File: src/rtl/reg_ctrl_pkg.sv
// Shared op codes, FSM encoding and strobe payload for the register control sequencer.
package reg_ctrl_pkg;

    localparam int unsigned OP_W = 3;

    localparam logic [OP_W-1:0] OP_NOP  = 3'd0;
    localparam logic [OP_W-1:0] OP_CLR  = 3'd1;
    localparam logic [OP_W-1:0] OP_LOAD = 3'd2;
    localparam logic [OP_W-1:0] OP_INC  = 3'd3;
    localparam logic [OP_W-1:0] OP_DEC  = 3'd4;
    localparam logic [OP_W-1:0] OP_SHR  = 3'd5;
    localparam logic [OP_W-1:0] OP_SHL  = 3'd6;

    typedef enum logic [1:0] {
        ST_IDLE = 2'd0,
        ST_RUN  = 2'd1,
        ST_DONE = 2'd2
    } state_e;

    typedef struct packed {
        logic cl;
        logic ld;
        logic inc;
        logic dec;
        logic sr;
        logic sl;
    } strobe_t;

    // One-hot strobe for an op; NOP and reserved codes map to no strobe.
    function automatic strobe_t op_strobe(input logic [OP_W-1:0] op);
        strobe_t s;
        s = '0;
        case (op)
            OP_CLR:  s.cl  = 1'b1;
            OP_LOAD: s.ld  = 1'b1;
            OP_INC:  s.inc = 1'b1;
            OP_DEC:  s.dec = 1'b1;
            OP_SHR:  s.sr  = 1'b1;
            OP_SHL:  s.sl  = 1'b1;
            default: s     = '0;
        endcase
        return s;
    endfunction

    function automatic logic op_single(input logic [OP_W-1:0] op);
        return (op == OP_CLR) || (op == OP_LOAD);
    endfunction

    function automatic logic op_counted(input logic [OP_W-1:0] op);
        return (op == OP_INC) || (op == OP_DEC) || (op == OP_SHR) || (op == OP_SHL);
    endfunction

endpackage

File: src/rtl/reg_ctrl_shadow.sv
// Predicts the target register value from the strobes this sequencer issues.
module reg_ctrl_shadow
    import reg_ctrl_pkg::*;
#(
    parameter int unsigned DATA_WIDTH = 16
) (
    input  logic                  clk,
    input  logic                  rst_n,
    input  strobe_t               strb_i,
    input  logic [DATA_WIDTH-1:0] reg_in_i,
    input  logic                  ir_i,
    input  logic                  il_i,
    output logic [DATA_WIDTH-1:0] shadow_o
);

    logic [DATA_WIDTH-1:0] shadow_q;
    logic [DATA_WIDTH-1:0] shadow_d;

    // Strobes are one-hot, so priority order only matters for robustness.
    always_comb begin
        shadow_d = shadow_q;
        if (strb_i.cl) begin
            shadow_d = '0;
        end else if (strb_i.ld) begin
            shadow_d = reg_in_i;
        end else if (strb_i.inc) begin
            shadow_d = shadow_q + DATA_WIDTH'(1);
        end else if (strb_i.dec) begin
            shadow_d = shadow_q - DATA_WIDTH'(1);
        end else if (strb_i.sr) begin
            shadow_d = {ir_i, shadow_q[DATA_WIDTH-1:1]};
        end else if (strb_i.sl) begin
            shadow_d = {shadow_q[DATA_WIDTH-2:0], il_i};
        end
    end

    always_ff @(posedge clk or negedge rst_n) begin
        if (!rst_n) begin
            shadow_q <= '0;
        end else begin
            shadow_q <= shadow_d;
        end
    end

    assign shadow_o = shadow_q;

endmodule

File: src/rtl/reg_ctrl_seq.sv
// Register control sequencer: one op per handshake, one strobe per cycle, done pulse.
// Shadow register prediction is built only when REG_CTRL_SEQ_SHADOW_EN is defined.
module reg_ctrl_seq
    import reg_ctrl_pkg::*;
#(
    parameter int unsigned DATA_WIDTH = 16,
    parameter int unsigned CNT_WIDTH  = 4
) (
    input  logic                  clk,
    input  logic                  rst_n,
    input  logic                  req_valid,
    output logic                  req_ready,
    input  logic [OP_W-1:0]       req_op,
    input  logic [CNT_WIDTH-1:0]  req_cnt,
    input  logic [DATA_WIDTH-1:0] req_data,
    input  logic                  req_fill,
    output logic                  done,
    output logic                  reg_cl,
    output logic                  reg_ld,
    output logic                  reg_inc,
    output logic                  reg_dec,
    output logic                  reg_sr,
    output logic                  reg_sl,
    output logic [DATA_WIDTH-1:0] reg_in,
    output logic                  reg_ir,
    output logic                  reg_il,
    output logic [DATA_WIDTH-1:0] shadow
);

    state_e                state_q, state_d;
    logic [CNT_WIDTH-1:0]  cnt_q, cnt_d;
    logic [OP_W-1:0]       op_q, op_d;
    logic [DATA_WIDTH-1:0] data_q, data_d;
    logic                  fill_q, fill_d;
    strobe_t               strb_q, strb_d;
    logic [DATA_WIDTH-1:0] reg_in_q, reg_in_d;
    logic                  ir_q, ir_d;
    logic                  il_q, il_d;
    logic                  ready_q, ready_d;
    logic                  done_q, done_d;

    logic                  iss;
    logic [OP_W-1:0]       iss_op;
    logic [DATA_WIDTH-1:0] iss_data;
    logic                  iss_fill;

    // cnt_q holds strobes remaining after the one currently on the outputs.
    always_comb begin
        state_d  = state_q;
        cnt_d    = cnt_q;
        op_d     = op_q;
        data_d   = data_q;
        fill_d   = fill_q;
        strb_d   = '0;
        reg_in_d = '0;
        ir_d     = 1'b0;
        il_d     = 1'b0;
        ready_d  = 1'b0;
        done_d   = 1'b0;
        iss      = 1'b0;
        iss_op   = op_q;
        iss_data = data_q;
        iss_fill = fill_q;

        case (state_q)
            ST_IDLE: begin
                ready_d = 1'b1;
                if (req_valid && ready_q) begin
                    op_d     = req_op;
                    data_d   = req_data;
                    fill_d   = req_fill;
                    iss_op   = req_op;
                    iss_data = req_data;
                    iss_fill = req_fill;
                    ready_d  = 1'b0;
                    if (op_single(req_op)) begin
                        state_d = ST_RUN;
                        cnt_d   = '0;
                        iss     = 1'b1;
                    end else if (op_counted(req_op) && (req_cnt != '0)) begin
                        state_d = ST_RUN;
                        cnt_d   = req_cnt - CNT_WIDTH'(1);
                        iss     = 1'b1;
                    end else begin
                        state_d = ST_DONE;
                        done_d  = 1'b1;
                    end
                end
            end
            ST_RUN: begin
                if (cnt_q == '0) begin
                    state_d = ST_DONE;
                    done_d  = 1'b1;
                end else begin
                    cnt_d = cnt_q - CNT_WIDTH'(1);
                    iss   = 1'b1;
                end
            end
            ST_DONE: begin
                state_d = ST_IDLE;
                ready_d = 1'b1;
            end
            default: begin
                state_d = ST_IDLE;
                ready_d = 1'b1;
            end
        endcase

        if (iss) begin
            strb_d   = op_strobe(iss_op);
            reg_in_d = (iss_op == OP_LOAD) ? iss_data : '0;
            ir_d     = (iss_op == OP_SHR) && iss_fill;
            il_d     = (iss_op == OP_SHL) && iss_fill;
        end
    end

    always_ff @(posedge clk or negedge rst_n) begin
        if (!rst_n) begin
            state_q  <= ST_IDLE;
            cnt_q    <= '0;
            op_q     <= OP_NOP;
            data_q   <= '0;
            fill_q   <= 1'b0;
            strb_q   <= '0;
            reg_in_q <= '0;
            ir_q     <= 1'b0;
            il_q     <= 1'b0;
            ready_q  <= 1'b1;
            done_q   <= 1'b0;
        end else begin
            state_q  <= state_d;
            cnt_q    <= cnt_d;
            op_q     <= op_d;
            data_q   <= data_d;
            fill_q   <= fill_d;
            strb_q   <= strb_d;
            reg_in_q <= reg_in_d;
            ir_q     <= ir_d;
            il_q     <= il_d;
            ready_q  <= ready_d;
            done_q   <= done_d;
        end
    end

    assign req_ready = ready_q;
    assign done      = done_q;
    assign reg_cl    = strb_q.cl;
    assign reg_ld    = strb_q.ld;
    assign reg_inc   = strb_q.inc;
    assign reg_dec   = strb_q.dec;
    assign reg_sr    = strb_q.sr;
    assign reg_sl    = strb_q.sl;
    assign reg_in    = reg_in_q;
    assign reg_ir    = ir_q;
    assign reg_il    = il_q;

`ifdef REG_CTRL_SEQ_SHADOW_EN
    reg_ctrl_shadow #(
        .DATA_WIDTH (DATA_WIDTH)
    ) u_shadow (
        .clk      (clk),
        .rst_n    (rst_n),
        .strb_i   (strb_q),
        .reg_in_i (reg_in_q),
        .ir_i     (ir_q),
        .il_i     (il_q),
        .shadow_o (shadow)
    );
`else
    assign shadow = '0;
`endif

endmodule

File: config.mk
export PLATFORM = ihp-sg13g2
export DESIGN_NAME = reg_ctrl_seq
export DESIGN_NICKNAME = d
export VERILOG_FILES = /design/src/rtl/reg_ctrl_pkg.sv /design/src/rtl/reg_ctrl_shadow.sv /design/src/rtl/reg_ctrl_seq.sv
export SDC_FILE = /design/constraint.sdc
export NUM_CORES = 1
export LEC_CHECK = 0
export ABC_AREA = 1
export ABC_CLOCK_PERIOD_IN_PS = 2130
export BUFFER_PORTS_ARGS = -buffer_cell sg13g2_buf_2
export CORE_MARGIN = 24
export CORE_UTILIZATION = 50
export DETAILED_ROUTE_END_ITERATION = 16
export PLACE_DENSITY = 0.76
export SLEW_MARGIN = 25
export SYNTH_ARGS = -nofsm -noshare
export SYNTH_HDL_FRONTEND = slang
export SYNTH_SLANG_ARGS = --single-unit
File: constraint.sdc
create_clock -name clk -period 2.13 [get_ports clk]
set_input_delay 0.426 -clock clk [delete_from_list [all_inputs] [get_ports clk]]
set_output_delay 0.426 -clock clk [all_outputs]
set_load 0.02 [all_outputs]
==> results of run 1 <==
[cells in the final DEF (no fill, tap or decap)]
cell type / count
nor2b_2: 10
nor3_1: 2
buf_4: 9
buf_1: 13
a21oi_1: 5
a22oi_1: 3
o21ai_1: 9
nand2_2: 1
nand3b_1: 1
nor2_1: 13
nor2b_1: 7
and2_1: 1
nand2b_1: 1
inv_1: 26
dfrbpq_1: 52
nand3_1: 6
nand2_1: 16
xnor2_1: 4
buf_2: 54
mux2_1: 16
nor4_1: 1
tielo: 16
[worst max-delay path: cells and delay by family]
| kind | cells | cell delay [ps] |
|---|---|---|
| AO/OA/AOI/OAI | 1 | 240 |
| buffers and inverters | 3 | 440 |
| AND/OR/NAND/NOR | 5 | 420 |
[layer usage]
metal	GRT usage, %	routed length [um]	vias up
Metal2	12.4	3480	576
Metal1	-	-	765
Metal3	8.07	3070	12
Metal5	0	0	-
Metal4	0	60	0
[flip-flops by register name, indices dropped and copies added (netlist names), 2 cells and up]
register	cells
data_q	16
cnt_q	4
op_q	3
reg_in	16
state_q	2
[cells by family (layout without fill, tap and decap cells)]
group                     after synthesis  count (layout)  share of synthesized area, %
buffers and inverters                  43             102                          8.72
other                                   1              16                         0.185
AOI/OAI and AO/OA                      17              17                          4.06
DFF                                    52              52                          64.8
and+or+nand+nor                        59              59                          13.4
muxes                                  16              16                          7.38
xor gates and xnor gates                4               4                          1.48
[stage by stage]
| stage | utilization, % | total power (W) |
|---|---|---|
| 2_1_floorplan | - | 0.00244 |
| 4_1_cts | 62.0 | 0.00296 |
| 5_1_grt | 62.0 | 0.00309 |
| 3_3_place_gp | 59.9 | 0.00258 |
| 3_5_place_dp | 59.9 | 0.00260 |
| 6_report | 62.0 | 0.00293 |
[final timing paths]
check | to | startpoint
max in group asynchronous | data_q[9] | rst_n
hold reg to reg | data_q[14] | data_q[14]
min in group asynchronous | cnt_q[0] | rst_n
hold / removal | data_q[14] | data_q[14]
setup / recovery | reg_in[11] | req_valid
setup reg to reg | reg_in[11] | state_q[1]
[report_power, final]
part | total (W) | switching, W | internal (W)
logic | 0.000743 | 0.000373 | 0.000371
clock network | 0.000360 | 0.000199 | 0.000161
registers | 0.00183 | 0.0000665 | 0.00176
[layout make-up]
class,count,area (um2)
repair buffers,67,584
flip-flops and latches,52,2550
multi-input cells,96,1030
clock inverters,4,21.8
fillers,370,2790
tie cells,16,116
clock buffers,9,131
inverters,22,120
==> metrics.txt, run 1 <==
cells taking the most area after synthesis=dfrbpq_1 65%, mux2_1 7.4%, nor2b_2 3.2%; Hold Violations, Final=0; worst-path cell chain=buf_2, nor2b_2, nand2_2, buf_1, o21ai_1, nor2_1, nand3_1, buf_1, nor2b_2; LEAKAGE=200 nW; Worst Clk Skew=6.34 ps; antenna viol nets, final=0; WHS Path Cells=1; num rows=22; Root Driver=buf_4; GP Congestion=~0.5; CTS tree=done; Max clock buf depth=2; post-synth top area share=64.8%; Die W=137 um; Syn-to-layout area delta=15.8%; Worst Hold Class=flop to flop; Slew @ Worst Pin=252 ps; P per Cell Area=644 nW/um2; Worst Reg-to-Reg Cells=8; clock slew at the register clock pins of the worst setup and hold paths=40 ps; area of the mapped netlist=3930 um2; hold slack=324 ps; routed via count=roughly 1400; RSZ-0062 raised after global routing=no; post_cts resized=0; first-pass GRT wire length=9840 um; Worst Setup End Kind=flop; cts hold-fix bufs=0; f_max=approximately 0.71 GHz; design area=4550 um2; Ys Warns=1; Pre-Repair DR Iteration Count=4; Starting Density=approximately 54%; Total Neg Setup Slack=0 ps; Boundary Pins=69; Total Routing Usage GR=~5.0%; Tcrit/Tclk final=between 60 and 70%; drt wl/cell=~25 um; share of cells above drive strength 1=27.8%; flops & latches, synth=between 50 and 60; Pins Over Slew Limit=0; Iter 0 DRT Violations=47; distinct cell type count after synthesis=24; Setup Crit Path Kind=input pin to flop; max-fanout violation count=0; Critical Path Fanout Max=8; dpl ws=roughly 480 ps; Worst VDD drop=5880 uV; maxcap violations=0; status=finished clean; Post-Route WL=6610 um; cell with the most instances after synthesis=dfrbpq_1; # diodes=0; CP startpoint kind=input pin; Num CTS Buffers=9; reg-to-reg slack, setup=780 ps; Tmin final=1410 ps; CTS H-Tree Depth=3; # port buffers=52; ys flop type=dfrbpq_1; Overflow after GRT=0; non-filler cells, final=266; placed inst area=4400 um2; setup bufs post-CTS=0; vias in the first global route=1522; DRC=0; largest area contributor in the netlist=dfrbpq_1; Largest stage delay, worst path=240 ps; Seq/Total Area, Yosys=about two thirds; tap cells=0; cells after synthesis=between 150 and 200; Req. time, crit path=around 2200 ps; most frequent cells after synthesis=52 x dfrbpq_1, 22 x inv_1, 16 x buf_1, 16 x mux2_1, 16 x nand2_1; Core ar.=7340 um2; Relative slew margins=89.9%; die area=18700 um2; Final #Nets=291; chip height=137 um; Worst EP arrival=1520 ps; Post-Syn Area per Cell=~20 um2; final worst slack=723 ps; antenna violations before repair=0; DP HPWL=5290 um; final setup violation count=0; vias per inst=5.09; critical path's slowest cell=o21ai_1; clk sinks=52; largest net degree at the start of global routing=9; Worst-Skew Late Latency=230 ps; Placed Instances=253
No activity file was read; power rests on OpenSTA's default activity.
==> inputs of run 2 (changes only) <==
--- a/config.mk
+++ b/config.mk
@@ -6,7 +6,7 @@
 export NUM_CORES = 1
 export LEC_CHECK = 0
 export ABC_AREA = 1
-export ABC_CLOCK_PERIOD_IN_PS = 2130
+export ABC_CLOCK_PERIOD_IN_PS = 1300
 export BUFFER_PORTS_ARGS = -buffer_cell sg13g2_buf_2
 export CORE_MARGIN = 24
 export CORE_UTILIZATION = 50
==> constraint.sdc (replaced) <==
create_clock -name clk -period 1.3 [get_ports clk]
set_input_delay 0.26 -clock clk [delete_from_list [all_inputs] [get_ports clk]]
set_output_delay 0.26 -clock clk [all_outputs]
set_load 0.02 [all_outputs]
==> metrics.txt, run 2 (same netlist as run 1, synthesis figures left out) <==
maxcap violations=0 (unchanged); max-fanout violation count=0 (unchanged); Overflow after GRT=0 (unchanged); Worst VDD drop=7320 uV (+25%); LEAKAGE=201 nW (+0.40%); Worst EP arrival=1250 ps (-270 ps); Tmin final=between 1000 and 1500 ps; Total Routing Usage GR=5.03% (+0.044 points); status=finished clean; Worst Hold Class=input pin to flop; Hold Violations, Final=0 (unchanged); Starting Density=53.5% (unchanged); antenna violations before repair=0 (unchanged); f_max=a little under 0.9 GHz; Max clock buf depth=2 (unchanged); Metal2 wire length=3400 um (-2.3%); most used cell, CP=nor2_1; Iter 0 DRT Violations=53 (+13%); post_cts resized=0 (unchanged); largest net degree at the start of global routing=9 (unchanged); antenna viol nets, final=0 (unchanged); die area=18700 um2 (unchanged); Core ar.=7340 um2 (unchanged); CTS tree=done; CP Buf/Inv Count=1 (-2); Worst Setup End Kind=flop; Pins Over Slew Limit=0 (unchanged); # port buffers=52 (unchanged); Num CTS Buffers=9 (unchanged); first-pass GRT wire length=10000 um (+2.1%); non-filler cells, final=275 (+3.4%); critical path's slowest cell=dfrbpq_1; chip height=137 um (unchanged); Placed Instances=261 (+3.2%); routed via count=1369 (+1.2%); DP HPWL=5210 um (-1.5%); Worst-Skew Late Latency=230 ps (about the same); Syn-to-layout area delta=18.0%; CP startpoint kind=flop; Largest stage delay, worst path=200 ps (-40 ps); P per Cell Area=1050 nW/um2 (+63%); Tcrit/Tclk final=87.9%; Fillers=344 (-7.0%); Relative slew margins=90.3% (+0.31 points); routed wl Metal4=25 um (-58%); Setup Crit Path Kind=flop to flop; clock slew at the register clock pins of the worst setup and hold paths=50 ps (about the same); flip-flop and latch area=2550 um2 (unchanged); GP Congestion=0.516 (+0.29%); clk sinks=52 (unchanged); Worst Clk Skew=5.44 ps (-0.906 ps); most common cell after layout, fill and taps aside=buf_2; Die W=137 um (unchanged); Top delay family on crit path=simple AND/OR/NAND/NOR gates; final setup violation count=0 (unchanged); DR WL Metal3=3110 um (+1.5%); CTS H-Tree Depth=3 (unchanged); vias per inst=4.98 (-2.1%); share of cells above drive strength 1=28.7% (+0.91 points); num rows=22 (unchanged); Boundary Pins=69 (unchanged); worst-path cell chain=nor2_1, nand2_2, nor2_1, a21oi_1, nor2_1, nand3_1, buf_1, nor2b_1; drt wl/cell=23.8 um (-4.3%); DRC=0 (unchanged); Req. time, crit path=1410 ps (-830 ps); Final #Nets=300 (+3.1%); most frequent cells in the layout=57 x buf_2, 52 x dfrbpq_1, 26 x inv_1; RSZ-0062 raised after global routing=no; tap cells=0 (unchanged); Slew @ Worst Pin=244 ps (-7.74 ps); Post-Route WL=6540 um (-1.0%); Root Driver=buf_4; Pre-Repair DR Iteration Count=4 (unchanged); multi-input logic area=1030 um2 (unchanged); Total Neg Setup Slack=0 ps (unchanged); # diodes=0 (unchanged); reg-to-reg slack, setup=160 ps (-620 ps); Critical Path Fanout Max=8 (unchanged); vias in the first global route=1528 (+0.39%)
-- run 2: changes by cell type in the layout (fill, tap and decap cells not counted) --
| cell | previous run | this run |
|---|---|---|
| buf_1 | 13 | 17 |
| buf_2 | 54 | 57 |
| buf_4 | 9 | 11 |
-- run 2: final cells by class --
cell class | instances | area share (%)
clock inverters | 4 | 0.469
clock buffers | 9 | 2.82
multi-input cells | 96 | 22.3
tie cells | 16 | 2.50
inverters | 22 | 2.58
repair buffers | 76 | 14.4
flip-flops and latches | 52 | 54.9
-- run 2: worst reg2reg max path: cells and delay by family, from the launching register on --
| family | cells | stage delay, ps |
|---|---|---|
| flops | 1 | 200 |
| buf+inv | 1 | 150 |
| compound gates | 1 | 60 |
| simple gates | 6 | 600 |
-- run 2: worst paths after layout --
check	from	endpoint	cells after the start
min in group asynchronous	rst_n	reg_inc	1
min reg2reg	data_q[15]	data_q[15]	1
max reg2reg	state_q[1]	reg_in[2]	8
max in group asynchronous	rst_n	data_q[5]	3
max	state_q[1]	reg_in[2]	8
min	req_data[10]	data_q[10]	2
-- run 2: through the flow --
step / area [um2] / total power (W) / utilization, % / setup WS [ps] / hold WS, ps
after floorplan: 4040 / 0.00399 / - / 182 / 288
after global placement: 4480 / 0.00427 / 61.0 / 37.3 / 308
after detailed placement: 4480 / 0.00430 / 61.0 / 40.1 / 310
after CTS: 4630 / 0.00489 / 63.1 / 150 / 222
after global routing: 4640 / 0.00512 / 63.2 / 3.92 / 218
final: 4640 / 0.00486 / 63.2 / 158 / 232
-- run 2: metal layers --
layer | share of wire (%) | GRT usage [%]
Metal5 | 0 | 0
Metal4 | 0.38 | 0
Metal3 | 48 | 8.50
Metal2 | 52 | 12.0
-- run 2: what timing repair did --
item / in CTS / in global routing
endpoints found under the setup margin: 0 / 1
hold buffers: 0 / 0
setup buffers: 0 / 1
-- run 2: power by group --
group	total, W	switching [W]	internal [W]
Clock	0.000588	0.000324	0.000264
Combinational	0.00127	0.000618	0.000653
Sequential	0.00300	0.000109	0.00289
==> inputs of run 3 (changes only) <==
--- a/config.mk
+++ b/config.mk
@@ -8,10 +8,12 @@
 export ABC_AREA = 1
 export ABC_CLOCK_PERIOD_IN_PS = 1300
 export BUFFER_PORTS_ARGS = -buffer_cell sg13g2_buf_2
+export CELL_PAD_IN_SITES_DETAIL_PLACEMENT = 0
+export CELL_PAD_IN_SITES_GLOBAL_PLACEMENT = 1
 export CORE_MARGIN = 24
-export CORE_UTILIZATION = 50
+export CORE_UTILIZATION = 41
 export DETAILED_ROUTE_END_ITERATION = 16
-export PLACE_DENSITY = 0.76
+export PLACE_DENSITY = 0.77
 export SLEW_MARGIN = 25
 export SYNTH_ARGS = -nofsm -noshare
 export SYNTH_HDL_FRONTEND = slang
==> metrics.txt, run 3 (same netlist as run 1, synthesis figures left out) <==
max-fanout violation count=0 (unchanged); Pins Over Slew Limit=0 (unchanged); tap cells=0 (unchanged); routed via count=1394 (+1.8%); Worst-Skew Late Latency=230 ps (about the same); cts hold-fix bufs=0 (unchanged); RSZ-0062 raised after global routing=no; Worst EP arrival=1270 ps (+20 ps); Root Driver=buf_4; Slew @ Worst Pin=225 ps (-19.3 ps); Top delay family on crit path=buffers and inverters; Boundary Pins=69 (unchanged); Hold Violations, Final=0 (unchanged); Total Routing Usage GR=4.49% (-0.54 points); hold slack=231 ps (-0.975 ps); GP Congestion=0.510 (-1.1%); Core ar.=9250 um2 (+26%); P per Cell Area=1040 nW/um2 (-0.54%); internal power=0.00381 W (about the same); Num CTS Buffers=9 (unchanged); Worst Clk Skew=3.23 ps (-2.21 ps); Final #Nets=303 (+1.0%); Syn-to-layout area delta=18.8%; clk sinks=52 (unchanged); Overflow after GRT=0 (unchanged); sw power=0.00106 W (+0.47%); Iter 0 DRT Violations=60 (+13%); chip height=146 um (+6.8%); Tmin final=1150 ps (+10.3 ps); clock slew at the register clock pins of the worst setup and hold paths=50 ps (about the same); Req. time, crit path=1410 ps (about the same); sw frac=21.7% (+0.066 points); Layout Utilization=50.5% (-13 points); f_max=0.868 GHz (-0.90%); vias in the first global route=1500 (-1.8%); antenna violations before repair=0 (unchanged); CP Buf/Inv Count=4 (+3); LEAKAGE=311 nW (+55%); Gate power share=26.3% (about the same); non-filler cells, final=278 (+1.1%); antenna viol nets, final=0 (unchanged); Starting Density=42.5% (-11 points); Max clock buf depth=2 (unchanged); drt wl/cell=24.2 um (+1.9%); Worst Hold Class=input pin to flop; Fillers=522 (+52%); die area=21300 um2 (+14%); multi-input logic area=1030 um2 (unchanged); critical path's slowest cell=dfrbpq_1; CP startpoint kind=flop; Post-Route WL=6740 um (+3.1%); num rows=25 (+14%); maxcap violations=0 (unchanged); most frequent cells in the layout=54 x buf_2, 52 x dfrbpq_1, 26 x inv_1; Largest stage delay, worst path=200 ps (about the same); Total Neg Setup Slack=0 ps (unchanged); # port buffers=52 (unchanged); Critical Path Fanout Max=8 (unchanged); sequential power share=61.6% (about the same); DRC=0 (unchanged); share of cells above drive strength 1=27.7% (-1.0 points); DP HPWL=5440 um (+4.5%); Worst Setup End Kind=flop; reg-to-reg slack, setup=150 ps (about the same); Die W=146 um (+6.8%); Pre-Repair DR Iteration Count=4 (unchanged); worst-path cell chain=nor2_1, nand2_2, buf_1, nand2_1, o21ai_1, inv_1, nand3_1, buf_4, buf_4, nor2b_2; final setup violation count=0 (unchanged); most used cell, CP=buf_4; most common cell after layout, fill and taps aside=buf_2; Placed Instances=263 (+0.77%); Relative slew margins=91.0% (+0.77 points); Tcrit/Tclk final=88.7% (+0.80 points); vias per inst=5.01 (+0.73%); # diodes=0 (unchanged); Setup Crit Path Kind=flop to flop; CTS H-Tree Depth=3 (unchanged); status=finished clean; first-pass GRT wire length=10100 um (+1.0%); Clk pwr share=12.1% (about the same); largest net degree at the start of global routing=9 (unchanged); flip-flop and latch area=2550 um2 (unchanged); Worst VDD drop=11300 uV (+54%); CTS tree=done
## run 3: cell types whose count changed in the layout (fill, tap and decap cells not counted)
cell   change
buf_1      +5
buf_2      -3
buf_8      +1
## run 3: area by class of cell
cell class	instances	share of cell area, %
sequential	52	54.5
inverter	22	2.56
tie	16	2.49
timing repair buffer	79	15.0
multi-input combinational	96	22.1
clock buffer	9	2.80
clock inverter	4	0.466
## run 3: worst paths after layout
check,startpoint,end,cells past startpoint
worst max-delay path,state_q[1],reg_in[13],10
worst min register to register,data_q[0],data_q[0],1
worst max register to register,state_q[1],reg_in[13],10
worst min-delay path,req_data[13],data_q[13],2
min in group asynchronous,rst_n,reg_in[7],1
max in group asynchronous,rst_n,reg_in[1],3
## run 3: stage by stage
| step | total power, W | worst slack [ps] | area, um2 |
|---|---|---|---|
| after CTS | 0.00490 | 75.0 | 4660 |
| after floorplan | 0.00399 | 182 | 4040 |
| final | 0.00487 | 147 | 4670 |
| after global placement | 0.00429 | 4.83 | 4500 |
| after detailed placement | 0.00432 | -51.4 | 4500 |
| after global routing | 0.00514 | 3.98 | 4670 |
## run 3: power groups by stage
stage               registers, W  clock network [W]  logic, W
floorplan                0.00307                  0  0.000916
global route             0.00303           0.000671   0.00143
global placement         0.00303                  0   0.00127
CTS                      0.00300           0.000611   0.00129
detailed placement       0.00303                  0   0.00128
finish                   0.00300           0.000587   0.00128
## run 3: metal layers
metal   vias up  track usage, %  routed length (um)  share of wire (%)
Metal5        -               0                   0                  0
Metal4        0               0                  39               0.58
Metal3       10            6.91                3000                 45
Metal2      594            11.6                3700                 55
Metal1      790               -                   -                  -
## run 3: timing repair
action,4_1_cts,5_1_grt
setup endpoints to repair,0,10
gates resized for setup,0,1
setup buffers,0,2
